===== src/rtl/multicycle_ctrl.sv =====
// Moore control FSM for the multi-cycle MIPS datapath: sequences fetch, decode,
// execute, memory and write-back around the IR/DR/A/B/ALUOut latches.
module multicycle_ctrl #(
    parameter int unsigned PC_INC = 4
) (
    input  logic       clk,
    input  logic       rst,
    input  logic [5:0] op,
    input  logic [5:0] funct,
    input  logic       zero,
    input  logic       mem_rdy,
    output logic       pc_we,
    output logic       ir_we,
    output logic       rf_we,
    output logic       mem_re,
    output logic       mem_we,
    output logic       iord,
    output logic       alusrc_a,
    output logic [1:0] alusrc_b,
    output logic [2:0] alu_op,
    output logic       ext_sel,
    output logic       reg_dst,
    output logic       mem_to_reg,
    output logic [1:0] pc_src,
    output logic       halted,
    output logic       ill_op,
    output logic [3:0] state
);

    localparam logic [3:0] S_INIT  = 4'd0;
    localparam logic [3:0] S_IF    = 4'd1;
    localparam logic [3:0] S_ID    = 4'd2;
    localparam logic [3:0] S_EXE_R = 4'd3;
    localparam logic [3:0] S_EXE_I = 4'd4;
    localparam logic [3:0] S_ADDR  = 4'd5;
    localparam logic [3:0] S_MEMRD = 4'd6;
    localparam logic [3:0] S_MEMWR = 4'd7;
    localparam logic [3:0] S_WB_R  = 4'd8;
    localparam logic [3:0] S_WB_I  = 4'd9;
    localparam logic [3:0] S_WB_LW = 4'd10;
    localparam logic [3:0] S_BR    = 4'd11;
    localparam logic [3:0] S_JMP   = 4'd12;
    localparam logic [3:0] S_HALT  = 4'd13;

    localparam logic [5:0] OP_RTYPE = 6'b000000;
    localparam logic [5:0] OP_ADDI  = 6'b001000;
    localparam logic [5:0] OP_ORI   = 6'b001101;
    localparam logic [5:0] OP_LW    = 6'b100011;
    localparam logic [5:0] OP_SW    = 6'b101011;
    localparam logic [5:0] OP_BEQ   = 6'b000100;
    localparam logic [5:0] OP_BNE   = 6'b000101;
    localparam logic [5:0] OP_J     = 6'b000010;
    localparam logic [5:0] OP_HALT  = 6'b111111;

    localparam logic [2:0] ALU_ADD = 3'b000;
    localparam logic [2:0] ALU_SUB = 3'b001;
    localparam logic [2:0] ALU_AND = 3'b010;
    localparam logic [2:0] ALU_OR  = 3'b011;
    localparam logic [2:0] ALU_SLT = 3'b100;

    // The PC increment is applied by the datapath through alusrc_b=01.
    if (PC_INC == 0) begin : g_bad_pc_inc
        $error("multicycle_ctrl: PC_INC must be nonzero");
    end

    logic [3:0] r_state;
    logic [3:0] w_next;
    logic       r_ill;
    logic       w_ill_next;
    logic       w_funct_ok;
    logic [2:0] w_funct_aop;

    always_comb begin
        w_funct_ok  = 1'b1;
        w_funct_aop = ALU_ADD;
        case (funct)
            6'b100000: w_funct_aop = ALU_ADD;
            6'b100010: w_funct_aop = ALU_SUB;
            6'b100100: w_funct_aop = ALU_AND;
            6'b100101: w_funct_aop = ALU_OR;
            6'b101010: w_funct_aop = ALU_SLT;
            default:   w_funct_ok  = 1'b0;
        endcase
    end

    always_comb begin
        w_next     = r_state;
        w_ill_next = r_ill;
        case (r_state)
            S_INIT:  w_next = S_IF;
            S_IF:    if (mem_rdy) w_next = S_ID;
            S_ID: begin
                case (op)
                    OP_RTYPE: begin
                        if (w_funct_ok) begin
                            w_next = S_EXE_R;
                        end else begin
                            w_next     = S_HALT;
                            w_ill_next = 1'b1;
                        end
                    end
                    OP_ADDI, OP_ORI: w_next = S_EXE_I;
                    OP_LW, OP_SW:    w_next = S_ADDR;
                    OP_BEQ, OP_BNE:  w_next = S_BR;
                    OP_J:            w_next = S_JMP;
                    OP_HALT: begin
                        w_next     = S_HALT;
                        w_ill_next = 1'b0;
                    end
                    default: begin
                        w_next     = S_HALT;
                        w_ill_next = 1'b1;
                    end
                endcase
            end
            S_EXE_R: w_next = S_WB_R;
            S_EXE_I: w_next = S_WB_I;
            S_ADDR:  w_next = (op == OP_LW) ? S_MEMRD : S_MEMWR;
            S_MEMRD: if (mem_rdy) w_next = S_WB_LW;
            S_MEMWR: if (mem_rdy) w_next = S_IF;
            S_WB_R, S_WB_I, S_WB_LW, S_BR, S_JMP: w_next = S_IF;
            S_HALT:  w_next = S_HALT;
            default: w_next = S_INIT;
        endcase
    end

    always_ff @(posedge clk or negedge rst) begin
        if (!rst) begin
            r_state <= S_INIT;
            r_ill   <= 1'b0;
        end else begin
            r_state <= w_next;
            r_ill   <= w_ill_next;
        end
    end

    // Outputs depend on state only, except the fetch/branch write-enables,
    // which are gated so nothing is written while memory is stalling.
    always_comb begin
        pc_we      = 1'b0;
        ir_we      = 1'b0;
        rf_we      = 1'b0;
        mem_re     = 1'b0;
        mem_we     = 1'b0;
        iord       = 1'b0;
        alusrc_a   = 1'b0;
        alusrc_b   = 2'b00;
        alu_op     = ALU_ADD;
        ext_sel    = 1'b0;
        reg_dst    = 1'b0;
        mem_to_reg = 1'b0;
        pc_src     = 2'b00;
        halted     = 1'b0;
        ill_op     = 1'b0;
        state      = r_state;
        case (r_state)
            S_IF: begin
                mem_re   = 1'b1;
                alusrc_b = 2'b01;
                ir_we    = mem_rdy;
                pc_we    = mem_rdy;
            end
            S_ID: begin
                alusrc_b = 2'b11;
                ext_sel  = 1'b1;
            end
            S_EXE_R: begin
                alusrc_a = 1'b1;
                alu_op   = w_funct_aop;
            end
            S_EXE_I: begin
                alusrc_a = 1'b1;
                alusrc_b = 2'b10;
                if (op == OP_ORI) begin
                    alu_op = ALU_OR;
                end else begin
                    ext_sel = 1'b1;
                end
            end
            S_ADDR: begin
                alusrc_a = 1'b1;
                alusrc_b = 2'b10;
                ext_sel  = 1'b1;
            end
            S_MEMRD: begin
                mem_re = 1'b1;
                iord   = 1'b1;
            end
            S_MEMWR: begin
                mem_we = 1'b1;
                iord   = 1'b1;
            end
            S_WB_R: begin
                rf_we   = 1'b1;
                reg_dst = 1'b1;
            end
            S_WB_I:  rf_we = 1'b1;
            S_WB_LW: begin
                rf_we      = 1'b1;
                mem_to_reg = 1'b1;
            end
            S_BR: begin
                alusrc_a = 1'b1;
                alu_op   = ALU_SUB;
                pc_src   = 2'b01;
                pc_we    = (op == OP_BEQ) ? zero : ~zero;
            end
            S_JMP: begin
                pc_we  = 1'b1;
                pc_src = 2'b10;
            end
            S_HALT: begin
                halted = 1'b1;
                ill_op = r_ill;
            end
            default: ;
        endcase
    end

endmodule


===== config.mk =====
export PLATFORM = asap7
export DESIGN_NAME = multicycle_ctrl
export DESIGN_NICKNAME = d
export VERILOG_FILES = /design/src/rtl/multicycle_ctrl.sv
export SDC_FILE = /design/constraint.sdc
export NUM_CORES = 1
export LEC_CHECK = 0
export BUFFER_PORTS_ARGS = -buffer_cell BUFx4_ASAP7_75t_R
export CORE_AREA = 1.2 1.2 6.1 6.3
export CORNER = TC
export CTS_CLUSTER_DIAMETER = 10
export DETAILED_ROUTE_END_ITERATION = 10
export DIE_AREA = 0 0 7.3 7.5
export GPL_ROUTABILITY_DRIVEN = 0
export PLACE_DENSITY = 0.83
export SLEW_MARGIN = 40
export SYNTH_ARGS = -nofsm -noshare
export SYNTH_HDL_FRONTEND = slang
export SYNTH_SLANG_ARGS = --single-unit

===== constraint.sdc =====
# times in ps, capacitances in fF
create_clock -name clk -period 640 [get_ports clk]
set_input_delay 64 -clock clk [delete_from_list [all_inputs] [get_ports clk]]
set_output_delay 64 -clock clk [all_outputs]
set_load 3 [all_outputs]

==> reports/results.txt, run 1 <==
XOR/XNOR share of the synthesized area - 2.76%
Worst reg2reg endpoint - r_ill
CP endpoint kind - output pin
Top Layer Used - M5
Clk pwr share - 7.9%
Pwr Total - 130 uW
Die area - 54.8 sq um
Worst-path clk slew - 13 ps
Int Pwr - 69.6 uW
Post-synthesis cell area - 12.2 sq um
Worst EP required - 576 ps
RSZ-0062 raised after global routing - false
Psw - 59.9 uW
Synth area leaders - DFFASRHQNx1 (16%), AND3x1 (8.6%), AND4x1 (5.9%)
Largest net degree at the start of global routing - 18
M4 Wirelength - 38 microns
Reg2reg start - state[1]
GRT Total Usage - 6.77%
Length of the first detailed-routing pass in iterations - 2
Die X - 7.30 microns
Vias/cell - 6.37
Postcts setup bufs - 0
#FFs+latches synth - 5
Synth Warn # - 1
IO buf count - 38
Final hold viol count - 0
Switching Share - 46.3%
Core Area - 23.4 sq um
Antenna diode count - 0
Total Routed Length - 298 microns
Maxcap violations - 0
VDD IR max - 3.13 mV
Final net count - 171
DP Wirelength - 246 microns
Iter 0 DRT Violations - 44
CTS Root Cell - BUFx2
I/O pin count - 39
Number of global-route vias before repair - 1,125
Adder-cell share of the synthesized area - 0%
Share of power burned in registers - 21.3%
M3 routed WL - 136 microns
Post-synth top area cell - DFFASRHQNx1
CP Class - reg -> out
Initial Util - 52.1%
Setup violators final - 0
Min Hold Slack - 23.2 ps
Power Density - 7600 nW/um^2
Top cell type's share of synthesized area - 15.6%
CTS Hold Buffers Added - 0
Mapped Cells - 115
Simple-gate portion of the synthesized area - 44.0%
FF-to-FF setup slack - 353 ps
Worst reg-to-reg path cell count - 5
Post-CTS sizing - 0
Post-route ant nets - 0
Clock Latency Late Sink - 36 ps
Row count - 18
Die Y - 7.50 microns
Post-synth cell types - 28
Worst EP arrival - 289 ps
Largest family of logic cells by synthesized area - simple AND/OR/NAND/NOR gates
Commonest non-fill, non-tap cell in the layout - BUFx4
First-pass GRT wire length - 492 microns
Max_slew headroom - 60.2%
Post-layout min period - 353 ps
Global route overflow - 0
Fmax - 2840 MHz
Inserted Clock Buffers - 3
Routed wire per std cell - 1.57 microns
Clock Tree Buf Depth - 2
Fin Setup TNS - 0 ps
# clock sinks - 5
Combinational power share - 70.9%
H-tree depth - 1
Remaining DRCs - 0
Status - completed
Hold Crit Class - in -> async
Final period utilization - 55.1%
Max Clock Skew - 1.84 ps
Pins over their slew limit - 0
Worst Max-Slew Pin Slew - 127 ps
Leak - 0.0159 uW
M2 Wirelength - 108 microns
Area grow syn2layout - 40.2%
Vias - 1,211
CP max FO - 14
Layout cell share with drive strength beyond 1 - 46.8%
Synth Flop Type - DFFASRHQNx1
Commonest non-fill, non-tap cells in the layout - BUFx4 (38), INVx1 (14), AND3x1 (12), AND2x2 (8), OR3x1 (8)
Compound-Gate Fraction of Synth Area - 26.6%
CTS tree - built
Avg Inst Size Synth - 0.106 sq um
Asr flop ratio synth - 100%
Sequential-to-total area share from yosys stat - 15.6%
Worst Setup Start Kind - flop
-- cell type report --
class	instances	area, sq um
clock buffer	4	0.292
fill	150	6.31
inverter	17	0.787
multi-input combinational	85	8.92
sequential	5	1.90
tap	36	1.05
tie	5	0.219
timing repair buffer	38	3.88
-- synth_stat cells, types with 2 or more instances --
library cell	instances
OA211x2	5
AND5x1	2
AO21x1	7
OA21x2	5
DFFASRHQNx1	5
INVx1	14
AO211x2	2
AND4x1	7
NOR2x1	5
NAND3x1	2
BUFx2	7
INVx2	3
OR3x1	8
AOI21x1	3
AND2x2	8
AND3x1	12
NAND2x1	5
OR2x2	3
AO32x1	3
-- critical path, stage by stage (launching register included) --
cell and delay, ps:
DFFASRHQNx1 106, NOR2x1 52, AND5x1 40, OA21x2 23
BUFx4 28
-- logic make-up (layout without fill, tap and decap cells) --
family,count (synthesis),in the layout
AOI/OAI and AO/OA,27,27
xor gates and xnor gates,2,2
buffers and inverters,24,59
DFF,5,5
other,1,5
and+or+nand+nor,56,56
-- how the worst max path moves through the flow --
| stage | startpoint | to | slack (ps) |
|---|---|---|---|
| floorplan | op[1] | pc_we | 347 |
| global placement | op[5] | pc_we | 294 |
| detailed placement | op[5] | pc_we | 292 |
| CTS | state[0] | alu_op[1] | 290 |
| global route | state[0] | alu_op[1] | 278 |
| finish | state[0] | alu_op[1] | 287 |
-- metrics by stage --
stage | cell area [sq um] | util [%] | setup slack, ps | cells
after floorplan | 12.3 | - | 347 | 119
after global placement | 16.8 | 71.7 | 294 | 186
after detailed placement | 16.8 | 71.7 | 292 | 186
after CTS | 17.0 | 73.0 | 290 | 190
after global routing | 17.0 | 73.0 | 278 | 190
final | 17.0 | 73.0 | 287 | 190
-- layer usage --
metal | vias to the layer above | GRT usage, %
M1 | 482 | -
M2 | 624 | 14.2
M3 | 87 | 12.8
M4 | 18 | 4.03
M5 | 0 | 2.14
M6 | 0 | 0
M7 | - | 0
-- power groups by stage --
stage	registers [uW]	clock network, uW	logic, uW
floorplan	17.7	0	74.9
detailed placement	27.5	0	91.9
CTS	27.4	10.1	92.3
global route	28.4	10.6	96.3
finish	27.5	10.2	91.8
global placement	27.4	0	91.6
-- flip-flops by register name, indices dropped and copies added, names as in the netlist --
name   count
state      4
r_ill      1
No activity file was read; power rests on OpenSTA's default activity.
==> inputs of run 2 (changes only) <==
--- a/config.mk
+++ b/config.mk
@@ -6,13 +6,13 @@
 export NUM_CORES = 1
 export LEC_CHECK = 0
 export BUFFER_PORTS_ARGS = -buffer_cell BUFx4_ASAP7_75t_R
-export CORE_AREA = 1.2 1.2 6.1 6.3
+export CORE_AREA = 1.2 1.2 6.3 6.5
 export CORNER = TC
 export CTS_CLUSTER_DIAMETER = 10
 export DETAILED_ROUTE_END_ITERATION = 10
-export DIE_AREA = 0 0 7.3 7.5
+export DIE_AREA = 0 0 7.5 7.7
 export GPL_ROUTABILITY_DRIVEN = 0
-export PLACE_DENSITY = 0.83
+export PLACE_DENSITY = 0.78
 export SLEW_MARGIN = 40
 export SYNTH_ARGS = -nofsm -noshare
 export SYNTH_HDL_FRONTEND = slang
==> constraint.sdc (replaced) <==
# times in ps, capacitances in fF
create_clock -name clk -period 335 [get_ports clk]
set_input_delay 33.5 -clock clk [delete_from_list [all_inputs] [get_ports clk]]
set_output_delay 33.5 -clock clk [all_outputs]
set_load 3 [all_outputs]
==> run 2 against run 1 <==
  * Clock power grew 88%
  * Global-route usage is 0.39 points lower
  * Sequential share of layout area down 0.31 points
  * Non-clock buffer count is 5 higher
  * Combinational power rose by 110%
  * Via count unchanged
  * Cell count is 3.7% higher
  * Clock skew shrank 0.083 ps
  * Flip-flop and latch count unchanged
  * Register-to-register slack got worse by 290 ps
  * Worst hold slack got worse by 14 ps
  * Power up 97%
  * Highest routed layer unchanged
==> reports/results.txt, run 2 (synthesis gave the netlist of run 1 again) <==
Antenna diode count - 0
CTS Root Cell - BUFx2
Final net count - 176
Clock Latency Late Sink - 36 ps
Worst EP arrival - 267 ps
I/O pin count - 39
Final hold viol count - 0
CP Class - reg -> out
Max Clock Skew - 1.75 ps
Max reg flops - 4
Die X - 7.50 microns
Total Routed Length - 296 microns
CP endpoint kind - output pin
Min Hold Slack - 8.93 ps
Routed wire per std cell - 1.50 microns
Post-CTS sizing - 0
Max_slew headroom - 72.3%
Pins over their slew limit - 0
CP max FO - 10
Die area - 57.8 sq um
Largest net degree at the start of global routing - 13
# clock sinks - 5
Switching Share - 45.3%
Fmax - 3330 MHz
Remaining DRCs - 0
Iter 0 DRT Violations - 9
Psw - 115 uW
IO buf count - 38
Commonest non-fill, non-tap cell in the layout - BUFx4
First-pass GRT wire length - 499 microns
Number of global-route vias before repair - 1,178
Clk pwr share - 7.5%
Maxcap violations - 0
Worst-path clk slew - 12 ps
Final period utilization - 89.7%
Die Y - 7.70 microns
Core Area - 25.8 sq um
Vias/cell - 6.15
Worst Setup Start Kind - flop
Post-route ant nets - 0
Int Pwr - 139 uW
Fin Setup TNS - 0 ps
Setup violators final - 0
DP Wirelength - 253 microns
Inserted Clock Buffers - 3
GRT Total Usage - 6.38%
Vias - 1,211
Postcts setup bufs - 0
VDD IR max - 5.89 mV
Combinational power share - 76.0%
CTS tree - built
Share of power burned in registers - 16.4%
Hold Crit Class - in -> async
Initial Util - 47.2%
RSZ-0062 raised after global routing - false
Area grow syn2layout - 44.1%
Leak - 0.0165 uW
Row count - 19
Layout cell share with drive strength beyond 1 - 48.4%
Worst EP required - 302 ps
Worst Max-Slew Pin Slew - 88.8 ps
Status - completed
Clock Tree Buf Depth - 2
Power Density - 14,500 nW/um^2
Commonest non-fill, non-tap cells in the layout - BUFx4 (38), INVx1 (14), AND3x1 (12), AND2x2 (8), OR3x1 (8)
Worst reg-to-reg path cell count - 5
H-tree depth - 1
Post-layout min period - 300 ps
Global route overflow - 0
Length of the first detailed-routing pass in iterations - 2
==> run 2: cell count changes in the layout (fill, tap and decap cells not counted) <==
cell,change
BUFx2,+1
BUFx3,+4
==> run 2: area by class of cell <==
class	instances	area (sq um)
timing repair buffer	43	4.30
sequential	5	1.90
clock buffer	4	0.292
fill	164	8.24
inverter	17	0.787
multi-input combinational	85	8.92
tap	38	1.11
tie	5	0.219
==> run 2: power by group through the flow <==
stage	clock, uW	sequential, uW	combinational, uW
floorplan	0	33.8	143
global placement	0	42.3	193
detailed placement	0	42.3	194
CTS	19.3	42.0	194
global route	20.8	42.9	203
finish	19.2	41.9	194
==> run 2: path summary, 6_finish.rpt <==
path,startpoint,endpoint,slack (ps)
min in group clk,mem_rdy,state[0],59
worst max-delay path,state[0],pc_we,35
worst min register to register,r_ill,r_ill,84
worst min-delay path,rst,state[1],9
max in group asynchronous,rst,r_ill,311
worst max register to register,state[0],state[2],67
==> run 2: critical path, cell delays in order, from the launching register on <==
cell and delay (ps):
DFFASRHQNx1 92, INVx2 32, AND4x1 35, AO21x1 17, AO32x1 26, BUFx4 28
==> run 2: what timing repair did <==
item / CTS / global route
hold buffers: 1 / 0
endpoints found under the setup margin: 0 / 0
endpoints found under the hold margin: 5 / 0
==> run 2: routing by layer <==
metal	track usage, %	up-vias	wire length (microns)	share of wire [%]
M4	2.75	15	32	11
M1	-	491	-	-
M2	12.8	625	107	36
M6	0	0	0	0
M5	1.79	0	12	4.1
M3	13.5	80	144	49
M7	0	-	0	0
==> run 2: stage by stage <==
step                      instances  instance area (sq um)  worst slack (ps)  power (uW)  util, %
after global routing            197                   17.5              22.3         266     68.0
after CTS                       197                   17.5              36.5         256     68.0
after detailed placement        192                   17.2              47.5         236     66.6
after floorplan                 119                   12.3              84.7         177        -
final                           197                   17.5              34.6         255     68.0
after global placement          192                   17.2              49.9         235     66.6
